`src/rtl/tick_monitor_if.sv`:
```
//------------------------------------------------------------------------------
// Module   : tick_monitor_if
// Purpose  : Bundles the tick_monitor control input, tick pulse and status
//            outputs into one interface.
// Ports    : enable, tick_in         -- driven by the master (system side)
//            period, period_valid,
//            early, missing,
//            fault_count, fault      -- driven by the slave (tick_monitor)
// Revision : 1.0  initial release
//------------------------------------------------------------------------------
`default_nettype none

interface tick_monitor_if #(
  parameter int CNT_W = 28
);
  logic             enable;
  logic             tick_in;
  logic [CNT_W-1:0] period;
  logic             period_valid;
  logic             early;
  logic             missing;
  logic [7:0]       fault_count;
  logic             fault;

  modport master (
    output enable, tick_in,
    input  period, period_valid, early, missing, fault_count, fault
  );

  modport slave (
    input  enable, tick_in,
    output period, period_valid, early, missing, fault_count, fault
  );
endinterface

`default_nettype wire

```
`src/rtl/tick_monitor.sv`:
```
//------------------------------------------------------------------------------
// Module   : tick_monitor
// Purpose  : Measures the clk-cycle interval between consecutive 1-cycle tick
//            pulses, flags early and missing ticks and keeps a saturating
//            fault count.
// Ports    : clk    -- system clock, all logic on posedge
//            rst_n  -- asynchronous active-low reset
//            mon    -- tick_monitor_if.slave:
//                      enable, tick_in (in); period, period_valid, early,
//                      missing, fault_count, fault (out, all registered)
// Config   : TICK_MON_STICKY_EN -- when defined, fault latches on the first
//            early/missing event until enable=0 or reset; otherwise fault
//            pulses for one cycle per event.
// Revision : 1.0  initial release
//------------------------------------------------------------------------------
`default_nettype none

module tick_monitor #(
  parameter int EXPECT_PERIOD = 50000000,
  parameter int TOLERANCE     = 1000,
  parameter int CNT_W         = 28
) (
  input  logic           clk,
  input  logic           rst_n,
  tick_monitor_if.slave  mon
);

  // Last count value before the window closes; a tick-free edge here is a timeout.
  localparam logic [CNT_W-1:0] c_last_cnt  = CNT_W'(EXPECT_PERIOD + TOLERANCE - 1);
  // Measured intervals strictly below this are early.
  localparam logic [CNT_W-1:0] c_early_lim = CNT_W'(EXPECT_PERIOD - TOLERANCE);

  typedef enum logic [1:0] {
    S_IDLE       = 2'd0,
    S_WAIT_FIRST = 2'd1,
    S_MEASURE    = 2'd2
  } state_t;

  state_t           r_state;
  logic [CNT_W-1:0] r_cnt;
  logic [CNT_W-1:0] r_period;
  logic             r_period_valid;
  logic             r_early;
  logic             r_missing;
  logic [7:0]       r_fault_count;
  logic             r_fault;

  logic [CNT_W-1:0] w_m;
  logic             w_tick_meas;
  logic             w_early_evt;
  logic             w_missing_evt;
  logic             w_fault_evt;

  // Interval ending at this edge: cnt counts edges since the previous tick, minus one.
  assign w_m           = r_cnt + CNT_W'(1);
  assign w_tick_meas   = (r_state == S_MEASURE) && mon.tick_in;
  assign w_early_evt   = w_tick_meas && (w_m < c_early_lim);
  // A tick on the timeout edge takes priority, so missing needs tick_in low.
  assign w_missing_evt = (r_state == S_MEASURE) && !mon.tick_in && (r_cnt == c_last_cnt);
  assign w_fault_evt   = mon.enable && (w_early_evt || w_missing_evt);

  always_ff @(posedge clk or negedge rst_n) begin
    if (!rst_n) begin
      r_state        <= S_IDLE;
      r_cnt          <= '0;
      r_period       <= '0;
      r_period_valid <= 1'b0;
      r_early        <= 1'b0;
      r_missing      <= 1'b0;
      r_fault_count  <= 8'd0;
      r_fault        <= 1'b0;
    end else begin
      r_period_valid <= 1'b0;
      r_early        <= 1'b0;
      r_missing      <= 1'b0;

      if (!mon.enable) begin
        r_state       <= S_IDLE;
        r_cnt         <= '0;
        r_period      <= '0;
        r_fault_count <= 8'd0;
        r_fault       <= 1'b0;
      end else begin
        case (r_state)
          S_IDLE: begin
            r_state <= S_WAIT_FIRST;
          end

          // The first tick only establishes phase; there is no interval yet.
          S_WAIT_FIRST: begin
            if (mon.tick_in) begin
              r_state <= S_MEASURE;
              r_cnt   <= '0;
            end
          end

          S_MEASURE: begin
            if (mon.tick_in) begin
              r_period       <= w_m;
              r_period_valid <= 1'b1;
              r_early        <= w_early_evt;
              r_cnt          <= '0;
            end else if (r_cnt == c_last_cnt) begin
              // Window closed without a tick: report and resynchronise.
              r_missing <= 1'b1;
              r_cnt     <= '0;
              r_state   <= S_WAIT_FIRST;
            end else begin
              r_cnt <= r_cnt + CNT_W'(1);
            end
          end

          default: begin
            r_state <= S_IDLE;
          end
        endcase

        if (w_fault_evt && (r_fault_count != 8'hFF)) begin
          r_fault_count <= r_fault_count + 8'd1;
        end

`ifdef TICK_MON_STICKY_EN
        if (w_fault_evt) begin
          r_fault <= 1'b1;
        end
`else
        r_fault <= w_fault_evt;
`endif
      end
    end
  end

  assign mon.period       = r_period;
  assign mon.period_valid = r_period_valid;
  assign mon.early        = r_early;
  assign mon.missing      = r_missing;
  assign mon.fault_count  = r_fault_count;
  assign mon.fault        = r_fault;

endmodule

`default_nettype wire
```
`src/flat_wrapper.sv`:
```
// flat-port wrapper written by rule: the top's interface ports become plain ports
module tick_monitor_flat 
#(
  parameter int EXPECT_PERIOD = 50000000,
  parameter int TOLERANCE     = 1000,
  parameter int CNT_W         = 28
)
  (clk, rst_n, mon_enable, mon_tick_in, mon_period, mon_period_valid, mon_early, mon_missing, mon_fault_count, mon_fault);
  tick_monitor_if #(.CNT_W(CNT_W)) mon_i ();
  input  logic clk;
  input  logic rst_n;
  input wire logic [$bits(mon_i.enable)-1:0] mon_enable;
  input wire logic [$bits(mon_i.tick_in)-1:0] mon_tick_in;
  output wire logic [$bits(mon_i.period)-1:0] mon_period;
  output wire logic [$bits(mon_i.period_valid)-1:0] mon_period_valid;
  output wire logic [$bits(mon_i.early)-1:0] mon_early;
  output wire logic [$bits(mon_i.missing)-1:0] mon_missing;
  output wire logic [$bits(mon_i.fault_count)-1:0] mon_fault_count;
  output wire logic [$bits(mon_i.fault)-1:0] mon_fault;
  assign mon_i.enable = mon_enable;
  assign mon_i.tick_in = mon_tick_in;
  assign mon_period = mon_i.period;
  assign mon_period_valid = mon_i.period_valid;
  assign mon_early = mon_i.early;
  assign mon_missing = mon_i.missing;
  assign mon_fault_count = mon_i.fault_count;
  assign mon_fault = mon_i.fault;
  tick_monitor #(.EXPECT_PERIOD(EXPECT_PERIOD), .TOLERANCE(TOLERANCE), .CNT_W(CNT_W)) u_core (.clk(clk), .rst_n(rst_n), .mon(mon_i));
endmodule
```
`config.mk`:
```
export PLATFORM = ihp-sg13g2
export DESIGN_NAME = tick_monitor_flat
export DESIGN_NICKNAME = d
export VERILOG_FILES = /design/src/rtl/tick_monitor_if.sv /design/src/rtl/tick_monitor.sv /design/src/flat_wrapper.sv
export SDC_FILE = /design/constraint.sdc
export NUM_CORES = 1
export LEC_CHECK = 0
export BUFFER_PORTS_ARGS = -buffer_cell sg13g2_buf_4
export CAP_MARGIN = 25
export CELL_PAD_IN_SITES_DETAIL_PLACEMENT = 1
export CELL_PAD_IN_SITES_GLOBAL_PLACEMENT = 1
export CORE_MARGIN = 35
export CORE_UTILIZATION = 45
export CTS_CLUSTER_SIZE = 7
export DETAILED_ROUTE_END_ITERATION = 12
export PLACE_DENSITY_LB_ADDON = 0.1
export SLEW_MARGIN = 20
export SYNTH_ARGS = -nofsm -noshare
export SYNTH_HDL_FRONTEND = slang
export SYNTH_SLANG_ARGS = --single-unit
```
`constraint.sdc`:
```
create_clock -name clk -period 2.1 [get_ports clk]
set_clock_uncertainty 0.05 [all_clocks]
set_input_delay 0.21 -clock clk [delete_from_list [all_inputs] [get_ports clk]]
set_output_delay 0.21 -clock clk [all_outputs]
set_load 0.02 [all_outputs]
```
==> metrics.log, run 1 <==
INFO  metric die_width = 198 µm
INFO  metric fmaxAchievable = 0.540 GHz
INFO  metric hold_buf_cts = 1
INFO  metric grt_start_max_net_pins = 17
INFO  metric number_of_cts_inserted_buffers = 17
INFO  metric start_util = 46.1%
INFO  metric first_global_vias = 3617
INFO  metric dr.pass1.iters = 4
INFO  metric synthTopCellsByArea = sg13g2_dfrbpq_1 47%, sg13g2_o21ai_1 7.4%, sg13g2_nor2_1 5.3%
INFO  metric crit_path_max_fanout = 8
INFO  metric place_congestion = 0.488
INFO  metric sequentialPowerShare = 62.4%
INFO  metric whs = 0.0284 ns
INFO  metric cts.reportedPaths.clkPinSlew = 0.03 ns
INFO  metric final.period_utilization = 88.1%
INFO  metric synth.net_count = 479
INFO  metric outcome = complete, but fails checks
INFO  metric route.top_layer_used = Metal4
INFO  metric rsz_0062_raised_after_global_routing = false
INFO  metric yosysSeqAreaShare = 46.7%
INFO  metric mappedNetlistArea = 7350 µm²
INFO  metric port-buffer-count = 43
INFO  metric synth_warnings = 1
INFO  metric top_level_ports = 44
INFO  metric drc = 0
INFO  metric launch_instance_of_the_worst_register_to_register_path = u_core.r_cnt[8]
INFO  metric final_tns_setup = 0 ns
INFO  metric drt_iter0_markers = 213
INFO  metric cellLeakagePower = 0.470 µW
INFO  metric relSlewSlack = 85.3%
INFO  metric avgSynthCellArea = 15.5 µm²
INFO  metric timing.final.max_slew_violations = 0
INFO  metric hold_path_class = input port to asynchronous set/reset pin
INFO  metric reg2reg_depth = 8
INFO  metric detailroute.wirelength.metal4 = 347 µm
INFO  metric syn_inst = 475
INFO  metric finalCriticalPeriod = 1.85 ns
INFO  metric switching_share = 16.4%
INFO  metric dpl.hpwl = 12600 µm
INFO  metric average_vias_per_placed_instance = 6.34
INFO  metric fin_nets = 539
INFO  metric p_int = 2450 µW
INFO  metric coreArea = 15900 µm²
INFO  metric worst_endpoint_data_arrival_time = 2.01 ns
INFO  metric global_route_wire_length_before_repair = 25000 µm
INFO  metric cts.repair_timing.setup_buffer_count = 0
INFO  metric ys_seq_elements = 70
INFO  metric grt_util_all_layers = 5.61%
INFO  metric post_route_cells_drive_above_1_share = 13.1%
INFO  metric synthFlopType = sg13g2_dfrbpq_1
INFO  metric drv_fanout = 1
INFO  metric clock_latency = 0.34 ns
INFO  metric num_tap_cells = 0
INFO  metric num_vias = 3444
INFO  metric synthDominantAreaCellType = sg13g2_dfrbpq_1
INFO  metric routedLengthmetal2 = 9080 µm
INFO  metric critical_path_required = 2.26 ns
INFO  metric drt.antenna.violating_nets = 0
INFO  metric globalRoute.totalOverflow = 0
INFO  metric critical_path_class = flip-flop to flip-flop
INFO  metric critPathLaunchType = flip-flop
INFO  metric max_slew.worst_pin.slew = 0.369 ns
INFO  metric cts_tree = done
INFO  metric floorplan.die.height = 198 µm
INFO  metric metal3RoutedLength = 6760 µm
INFO  metric diodes = 0
INFO  metric root_buffer = sg13g2_buf_4
INFO  metric clock_sinks = 70
INFO  metric fp.dieArea = 39100 µm²
INFO  metric p_clk_share = 33.7%
INFO  metric cellPowerDensity = 354 nW/µm²
INFO  metric routed_wirelength = 16200 µm
INFO  metric power_frac_comb = 3.9%
INFO  metric cts_resized = 0
INFO  metric power.ir.vdd_worst = 0.00347 V
INFO  metric report.final.hold_viol_count = 0
INFO  metric row_count = 33
INFO  metric htreeDepth = 4
INFO  metric detail_route.wl_per_cell = 29.8 µm
INFO  metric clk_path_buf_depth = 2
INFO  metric finalSetupViolations = 0
INFO  metric cp-end-kind = flip-flop
INFO  metric area_growth_syn_to_layout = 12.6%
INFO  metric synthDominantCellAreaShare = 46.7%
INFO  metric total_switching_power = 482 µW
INFO  metric grt_antenna_before_repair = 0
INFO  metric maxCapViolations = 0
INFO  metric critical_path.startpoint = u_core.r_cnt[8]
INFO  metric synth.lib_cells_used.distinct = 33
INFO  metric failed_checks = max-fanout violations
flip-flops by register name, summed over array words and instances (netlist names):
register,cells
u_core.r_state,2
u_core.mon.fault_count,8
u_core.mon.fault,1
u_core.mon.early,1
u_core.mon.missing,1
u_core.r_cnt,28
u_core.mon.period_valid,1
u_core.mon.period,28
through the flow:
stage / std cells / worst slack [ns] / util (%) / area [µm²] / total power, µW
CTS: 543 / 0.213 / 52.0 / 8280 / 2960
detailed placement: 515 / 0.220 / 49.1 / 7810 / 1960
finish: 543 / 0.249 / 52.0 / 8280 / 2930
floorplan: 475 / 0.447 / - / 7350 / 1900
global route: 543 / 0.0426 / 52.0 / 8280 / 3030
global placement: 515 / 0.287 / 49.1 / 7810 / 1960
Yosys cell counts (all sizes together) (13+ instances only):
master and number:
a21o 16, a21oi 17, and2 19, buf 48, dfrbpq 70, inv 13, nand2 41, nand3 21
nand4 13, nor2 55, nor3 29, o21ai 60, xnor2 15
power groups by stage:
stage | Sequential, µW | Combinational (µW) | Clock [µW]
after floorplan | 1850 | 50.8 | 0
after global placement | 1850 | 115 | 0
after detailed placement | 1850 | 117 | 0
after CTS | 1830 | 119 | 1010
after global routing | 1830 | 129 | 1070
final | 1830 | 115 | 988
placed cells by master, fill, tap and decap left out, types with 11 or more instances in the layout:
cell type | synthesis | routed
sg13g2_a21o_1 | 16 | 16
sg13g2_a21oi_1 | 13 | 13
sg13g2_and2_1 | 19 | 19
sg13g2_buf_1 | 26 | 43
sg13g2_buf_4 | 1 | 44
sg13g2_buf_8 | 5 | 17
sg13g2_dfrbpq_1 | 70 | 70
sg13g2_inv_1 | 13 | 23
sg13g2_nand2_1 | 41 | 41
sg13g2_nand3_1 | 21 | 21
sg13g2_nand4_1 | 13 | 13
sg13g2_nor2_1 | 54 | 54
sg13g2_nor3_1 | 28 | 28
sg13g2_o21ai_1 | 60 | 60
sg13g2_xnor2_1 | 15 | 15
sg13g2_xor2_1 | 11 | 11
cell families (layout without fill, tap and decap cells):
kind of cell           after synthesis  after routing  synth area share, %
AO/OA/AOI/OAI                       94             94                 12.8
buffers and inverters               61            129                 7.80
AND/OR/NAND/NOR                    223            223                 27.4
XOR/XNOR                            26             26                 5.14
multiplexers                         1              1                0.247
flip-flops                          70             70                 46.7
area by class of cell:
cell class              count  area [µm²]
clock buffers              17         392
repair buffers             89         985
inverters                  13        70.8
fillers                  1094        7650
clock inverters            10        54.4
multi-input cells         344        3340
flip-flops and latches     70        3430
worst max-delay path, cell delays in order, from the launching register on:
cell and delay [ns]:
sg13g2_dfrbpq_1 0.29, sg13g2_nand3_1 0.20, sg13g2_or4_1 0.23, sg13g2_nor4_2 0.18, sg13g2_o21ai_1 0.12, sg13g2_a221oi_1 0.25, sg13g2_buf_1 0.21, sg13g2_o21ai_1 0.11
sg13g2_a21oi_2 0.08
final timing paths:
| kind | endpoint | slack, ns |
|---|---|---|
| max | u_core.mon.fault_count[0] | 0.25 |
| min | u_core.mon.fault_count[4] | 0.03 |
| max reg2reg | u_core.mon.fault_count[0] | 0.25 |
| min reg2reg | u_core.mon.period[5] | 0.26 |
| max in group asynchronous | u_core.r_cnt[18] | 1.41 |
| min in group clk | u_core.r_state[0] | 0.06 |
metal layers:
metal	track usage [%]	vias up
Metal4	0	0
Metal2	14.8	1606
Metal3	8.33	46
Metal5	0	-
Metal1	-	1792
Power figures use the tool's default switching activity.
==> run 2, diff against run 1 <==
REMOVE_ABC_BUFFERS = 1   (was default)
==> metrics.log, run 2 (synthesized netlist as in run 1, its figures left out) <==
INFO  metric cts_resized = 0 (unchanged)
INFO  metric final_tns_setup = 0 ns (unchanged)
INFO  metric cp-end-kind = flip-flop (unchanged)
INFO  metric failed_checks = max-fanout violations (unchanged)
INFO  metric grt_antenna_before_repair = 0 (unchanged)
INFO  metric final.period_utilization = 89.9% (was 88.1%)
INFO  metric drc = 0 (unchanged)
INFO  metric cellPowerDensity = 351 nW/µm² (was 354 nW/µm²)
INFO  metric final_design_area_no_fill = 8290 µm² (was 8280 µm²)
INFO  metric finalSetupViolations = 0 (unchanged)
INFO  metric port-buffer-count = 43 (unchanged)
INFO  metric maxCapViolations = 0 (unchanged)
INFO  metric finalCriticalPeriod = 1.89 ns (was 1.85 ns)
INFO  metric rsz_0062_raised_after_global_routing = false (unchanged)
INFO  metric most_common_cell_after_layout_fill_and_taps_aside = sg13g2_dfrbpq_1 (unchanged)
INFO  metric grt_util_all_layers = 5.30% (was 5.61%)
INFO  metric postPlaceCellArea = 7830 µm² (was 7810 µm²)
INFO  metric max_slew.worst_pin.slew = 0.329 ns (was 0.369 ns)
INFO  metric clock_sinks = 70 (unchanged)
INFO  metric relSlewSlack = 86.9% (was 85.3%)
INFO  metric number_of_cts_inserted_buffers = 17 (unchanged)
INFO  metric detail_route.wl_per_cell = 27.6 µm (was 29.8 µm)
INFO  metric top_level_ports = 44 (unchanged)
INFO  metric grt_start_max_net_pins = 17 (unchanged)
INFO  metric detailroute.wirelength.metal4 = 131 µm (was 347 µm)
INFO  metric num_tap_cells = 0 (unchanged)
INFO  metric cts_tree = done (unchanged)
INFO  metric critPathLaunchType = flip-flop (unchanged)
INFO  metric routed_wirelength = 15100 µm (was 16200 µm)
INFO  metric coreArea = 15900 µm² (unchanged)
INFO  metric globalRoute.totalOverflow = 0 (unchanged)
INFO  metric total_chip_power = 2910 µW (was 2930 µW)
INFO  metric cts.reportedPaths.clkPinSlew = 0.03 ns (about the same)
INFO  metric num_vias = 3429 (was 3444)
INFO  metric row_count = 33 (unchanged)
INFO  metric clk_path_buf_depth = 2 (unchanged)
INFO  metric cts.repair_timing.setup_buffer_count = 0 (unchanged)
INFO  metric report.final.hold_viol_count = 0 (unchanged)
INFO  metric timing.final.max_slew_violations = 0 (unchanged)
INFO  metric average_vias_per_placed_instance = 6.27 (was 6.34)
INFO  metric start_util = 46.1% (unchanged)
INFO  metric layout.cells.most_common_list = 70 x sg13g2_dfrbpq_1, 60 x sg13g2_o21ai_1, 54 x sg13g2_nor2_1, 47 x sg13g2_buf_1, 44 x sg13g2_buf_4 (was 70 x sg13g2_dfrbpq_1, 60 x sg13g2_o21ai_1, 54 x sg13g2_nor2_1, 44 x sg13g2_buf_4, 43 x sg13g2_buf_1)
INFO  metric place_congestion = 0.475 (was 0.488)
INFO  metric hold_buf_cts = 1 (unchanged)
INFO  metric critical_path_required = 2.26 ns (about the same)
INFO  metric global_route_wire_length_before_repair = 24000 µm (was 25000 µm)
INFO  metric drt.antenna.violating_nets = 0 (unchanged)
INFO  metric root_buffer = sg13g2_buf_4 (unchanged)
INFO  metric floorplan.die.height = 198 µm (unchanged)
INFO  metric routedLengthmetal2 = 8500 µm (was 9080 µm)
INFO  metric dr.pass1.iters = 4 (unchanged)
INFO  metric die_width = 198 µm (unchanged)
INFO  metric diodes = 0 (unchanged)
INFO  metric fillerInstances = 1097 (was 1094)
INFO  metric outcome = complete, but fails checks (unchanged)
INFO  metric cellLeakagePower = 0.469 µW (was 0.470 µW)
INFO  metric power.ir.vdd_worst = 0.00468 V (was 0.00347 V)
INFO  metric fmaxAchievable = 0.530 GHz (was 0.540 GHz)
INFO  metric area_growth_syn_to_layout = 12.8% (was 12.6%)
INFO  metric hold_path_class = input port to asynchronous set/reset pin (unchanged)
INFO  metric dpl.hpwl = 12000 µm (was 12600 µm)
INFO  metric postLayoutCoreUtil = 52.1% (was 52.0%)
INFO  metric fin_nets = 543 (was 539)
INFO  metric fp.dieArea = 39100 µm² (unchanged)
INFO  metric first_global_vias = 3667 (was 3617)
INFO  metric drv_fanout = 1 (unchanged)
INFO  metric post_route_cells_drive_above_1_share = 13.0% (was 13.1%)
INFO  metric metal3RoutedLength = 6460 µm (was 6760 µm)
INFO  metric crit_path_max_fanout = 7 (was 8)
INFO  metric worst_endpoint_data_arrival_time = 2.05 ns (was 2.01 ns)
INFO  metric whs = 0.0438 ns (was 0.0284 ns)
INFO  metric critical_path_class = flip-flop to flip-flop (unchanged)
INFO  metric htreeDepth = 4 (unchanged)
INFO  metric drt_iter0_markers = 130 (was 213)
INFO  metric route.top_layer_used = Metal4 (unchanged)
INFO  metric clock_latency = 0.34 ns (about the same)
[run 2: critical path, stage by stage, from the launching register on]
cell             delay, ns
sg13g2_dfrbpq_1       0.25
sg13g2_nand4_1        0.29
sg13g2_or4_1          0.24
sg13g2_nor4_2         0.18
sg13g2_o21ai_1        0.11
sg13g2_a221oi_1       0.25
sg13g2_buf_1          0.20
sg13g2_o21ai_1        0.12
sg13g2_a21oi_2        0.08
[run 2: metrics by stage]
step                      cells  worst slack, ns
after floorplan             427          -0.0141
after global placement      519            0.330
after detailed placement    519            0.245
after CTS                   547            0.241
after global routing        547            0.110
final                       547            0.212
[run 2: worst paths after layout]
check,start,end,slack (ns),cells after the start
max in group asynchronous,rst_n,u_core.r_cnt[21],1.39,3
worst max-delay path,u_core.r_cnt[18],u_core.mon.fault_count[0],0.21,8
worst min-delay path,rst_n,u_core.r_cnt[13],0.04,1
min in group clk,mon_tick_in,u_core.r_state[0],0.07,4
worst min register to register,u_core.mon.period[0],u_core.mon.period[0],0.26,2
worst max register to register,u_core.r_cnt[18],u_core.mon.fault_count[0],0.21,8
[run 2: where the power goes]
group / internal [µW] / switching, µW / total, µW
registers: 1820 / 6.75 / 1830
logic: 39.9 / 75.5 / 115
clock network: 588 / 378 / 966
total: 2450 / 460 / 2910
[run 2: layout make-up]
| class | instances | area, µm² | share of cell area (%) |
|---|---|---|---|
| clock inverter | 10 | 54.4 | 0.657 |
| sequential | 70 | 3430 | 41.4 |
| multi-input combinational | 344 | 3340 | 40.3 |
| inverter | 13 | 70.8 | 0.854 |
| timing repair buffer | 93 | 1000 | 12.1 |
| clock buffer | 17 | 392 | 4.73 |
[run 2: metal layers]
layer	global-route usage, %	vias to the layer above
Metal5	0	-
Metal1	-	1802
Metal4	0	0
Metal2	13.4	1600
Metal3	8.28	27
==> run 3, diff against run 2 <==
SKIP_CTS_REPAIR_TIMING = 1   (was default)
clock period = 2 ns   (was 2.1 ns; I/O delays follow)
==> metrics.log, run 3 (synthesized netlist as in run 1, its figures left out) <==
INFO  metric grt_start_max_net_pins = 17 (unchanged)
INFO  metric detailroute.wirelength.metal4 = 323 µm (was 131 µm)
INFO  metric relSlewSlack = 85.5% (was 86.9%)
INFO  metric num_tap_cells = 0 (unchanged)
INFO  metric fp.dieArea = 39100 µm² (unchanged)
INFO  metric drt.antenna.violating_nets = 0 (unchanged)
INFO  metric routed_wirelength = 15800 µm (was 15100 µm)
INFO  metric dpl.hpwl = 12300 µm (was 12000 µm)
INFO  metric layout.cells.most_common_list = 70 x sg13g2_dfrbpq_1, 60 x sg13g2_o21ai_1, 54 x sg13g2_nor2_1, 46 x sg13g2_buf_1, 44 x sg13g2_buf_4 (was 70 x sg13g2_dfrbpq_1, 60 x sg13g2_o21ai_1, 54 x sg13g2_nor2_1, 47 x sg13g2_buf_1, 44 x sg13g2_buf_4)
INFO  metric clk_path_buf_depth = 2 (unchanged)
INFO  metric row_count = 33 (unchanged)
INFO  metric die_width = 198 µm (unchanged)
INFO  metric crit_path_max_fanout = 8 (was 7)
INFO  metric coreArea = 15900 µm² (unchanged)
INFO  metric failed_checks = max-fanout violations (unchanged)
INFO  metric critPathLaunchType = flip-flop (unchanged)
INFO  metric drv_fanout = 1 (unchanged)
INFO  metric top_level_ports = 44 (unchanged)
INFO  metric cts_tree = done (unchanged)
INFO  metric final_tns_setup = 0 ns (unchanged)
INFO  metric diodes = 0 (unchanged)
INFO  metric hold_path_class = input port to flip-flop (was input port to asynchronous set/reset pin)
INFO  metric fin_cells = 545 (was 547)
INFO  metric dpl.cell_count = 516 (was 519)
INFO  metric average_vias_per_placed_instance = 6.39 (was 6.27)
INFO  metric grt_util_all_layers = 5.49% (was 5.30%)
INFO  metric drt_iter0_markers = 184 (was 130)
INFO  metric number_of_cts_inserted_buffers = 17 (unchanged)
INFO  metric finalSetupViolations = 0 (unchanged)
INFO  metric clock_latency = 0.33 ns (was 0.34 ns)
INFO  metric timing.critical_path.slowest_stage_cell = sg13g2_dfrbpq_1 (was sg13g2_nand4_1)
INFO  metric clock_sinks = 70 (unchanged)
INFO  metric fmaxAchievable = 0.557 GHz (was 0.530 GHz)
INFO  metric metal3RoutedLength = 6700 µm (was 6460 µm)
INFO  metric most_common_cell_after_layout_fill_and_taps_aside = sg13g2_dfrbpq_1 (unchanged)
INFO  metric final_design_area_no_fill = 8270 µm² (was 8290 µm²)
INFO  metric worst_endpoint_data_arrival_time = 1.96 ns (was 2.05 ns)
INFO  metric drc = 0 (unchanged)
INFO  metric outcome = complete, but fails checks (unchanged)
INFO  metric dr.pass1.iters = 4 (unchanged)
INFO  metric port-buffer-count = 43 (unchanged)
INFO  metric power.ir.vdd_worst = 0.00480 V (was 0.00468 V)
INFO  metric cts.reportedPaths.clkPinSlew = 0.03 ns (about the same)
INFO  metric critical_path_class = flip-flop to flip-flop (unchanged)
INFO  metric crit_path_cell_trace = nand4_1 > or4_1 > nor4_2 > o21ai_1 > a221oi_1 > buf_2 > buf_1 > nor3_1 > a21o_1 (was nand4_1 > or4_1 > nor4_2 > o21ai_1 > a221oi_1 > buf_1 > o21ai_1 > a21oi_2)
INFO  metric finalCriticalPeriod = 1.80 ns (was 1.89 ns)
INFO  metric root_buffer = sg13g2_buf_4 (unchanged)
INFO  metric post_route_cells_drive_above_1_share = 12.8% (was 13.0%)
INFO  metric htreeDepth = 4 (unchanged)
INFO  metric cellPowerDensity = 370 nW/µm² (was 351 nW/µm²)
INFO  metric routedLengthmetal2 = 8740 µm (was 8500 µm)
INFO  metric start_util = 46.1% (unchanged)
INFO  metric detail_route.wl_per_cell = 29.0 µm (was 27.6 µm)
INFO  metric max_slew.worst_pin.slew = 0.364 ns (was 0.329 ns)
INFO  metric postLayoutCoreUtil = 51.9% (was 52.1%)
INFO  metric global_route_wire_length_before_repair = 24900 µm (was 24000 µm)
INFO  metric report.final.hold_viol_count = 0 (unchanged)
INFO  metric cellLeakagePower = 0.473 µW (was 0.469 µW)
INFO  metric cpLargestDelayFamily = simple AND/OR/NAND/NOR gates (unchanged)
INFO  metric grt_antenna_before_repair = 0 (unchanged)
INFO  metric rsz_0062_raised_after_global_routing = false (unchanged)
INFO  metric num_vias = 3484 (was 3429)
INFO  metric globalRoute.totalOverflow = 0 (unchanged)
INFO  metric area_growth_syn_to_layout = 12.6% (was 12.8%)
INFO  metric first_global_vias = 3699 (was 3667)
INFO  metric timing.critical_path.buf_inv = 2 (was 1)
INFO  metric floorplan.die.height = 198 µm (unchanged)
INFO  metric place_congestion = 0.476 (was 0.475)
INFO  metric fin_nets = 541 (was 543)
INFO  metric cp_slowest_stage_delay = 0.25 ns (was 0.29 ns)
INFO  metric final.period_utilization = 89.8% (was 89.9%)
INFO  metric fillerInstances = 1083 (was 1097)
INFO  metric critical_path_required = 2.17 ns (was 2.26 ns)
INFO  metric whs = 0.0724 ns (was 0.0438 ns)
INFO  metric timing.final.max_slew_violations = 0 (unchanged)
INFO  metric maxCapViolations = 0 (unchanged)
INFO  metric cp-end-kind = flip-flop (unchanged)
INFO  metric postPlaceCellArea = 7800 µm² (was 7830 µm²)
-- run 3: through the flow --
step | worst slack (ns) | total power (µW)
final | 0.203 | 3060
after global routing | 0.00281 | 3150
after CTS | 0.125 | 3080
after detailed placement | 0.134 | 2060
after global placement | 0.230 | 2060
after floorplan | -0.104 | 1990
-- run 3: final cells by class --
cell class / instances / area (µm²) / share of cell area (%)
Sequential cell: 70 / 3430 / 41.4
Multi-Input combinational cell: 344 / 3340 / 40.4
Timing Repair Buffer: 91 / 983 / 11.9
Clock buffer: 17 / 392 / 4.74
Inverter: 13 / 70.8 / 0.855
Clock inverter: 10 / 54.4 / 0.658
-- run 3: path summary, 6_finish.rpt --
check	startpoint	to	slack [ns]	cells past startpoint
max	u_core.r_cnt[18]	u_core.mon.fault_count[7]	0.20	9
min	mon_tick_in	u_core.r_state[0]	0.07	4
max reg2reg	u_core.r_cnt[18]	u_core.mon.fault_count[7]	0.20	9
min reg2reg	u_core.mon.period[5]	u_core.mon.period[5]	0.26	2
max in group asynchronous	rst_n	u_core.mon.period[3]	1.31	3
min in group asynchronous	rst_n	u_core.mon.period[15]	0.22	2
-- run 3: per-layer routing --
| layer | part of all wire (%) | global-route usage, % | up-vias |
|---|---|---|---|
| Metal1 | - | - | 1795 |
| Metal2 | 55 | 14.2 | 1632 |
| Metal3 | 42 | 8.39 | 55 |
| Metal4 | 2.0 | 0 | 2 |
| Metal5 | 0.15 | 0 | - |
-- run 3: tightest hold or removal path: cells and delay by family --
kind	cells	cell delay, ns
buf+inv	1	0.09
compound gates	1	0.05
simple gates	2	0.08
-- run 3: report_power, final --
part           total (µW)  internal (µW)  switching (µW)
Sequential           1920           1910            7.26
Clock                1020            617             399
Combinational         121           41.2            80.2
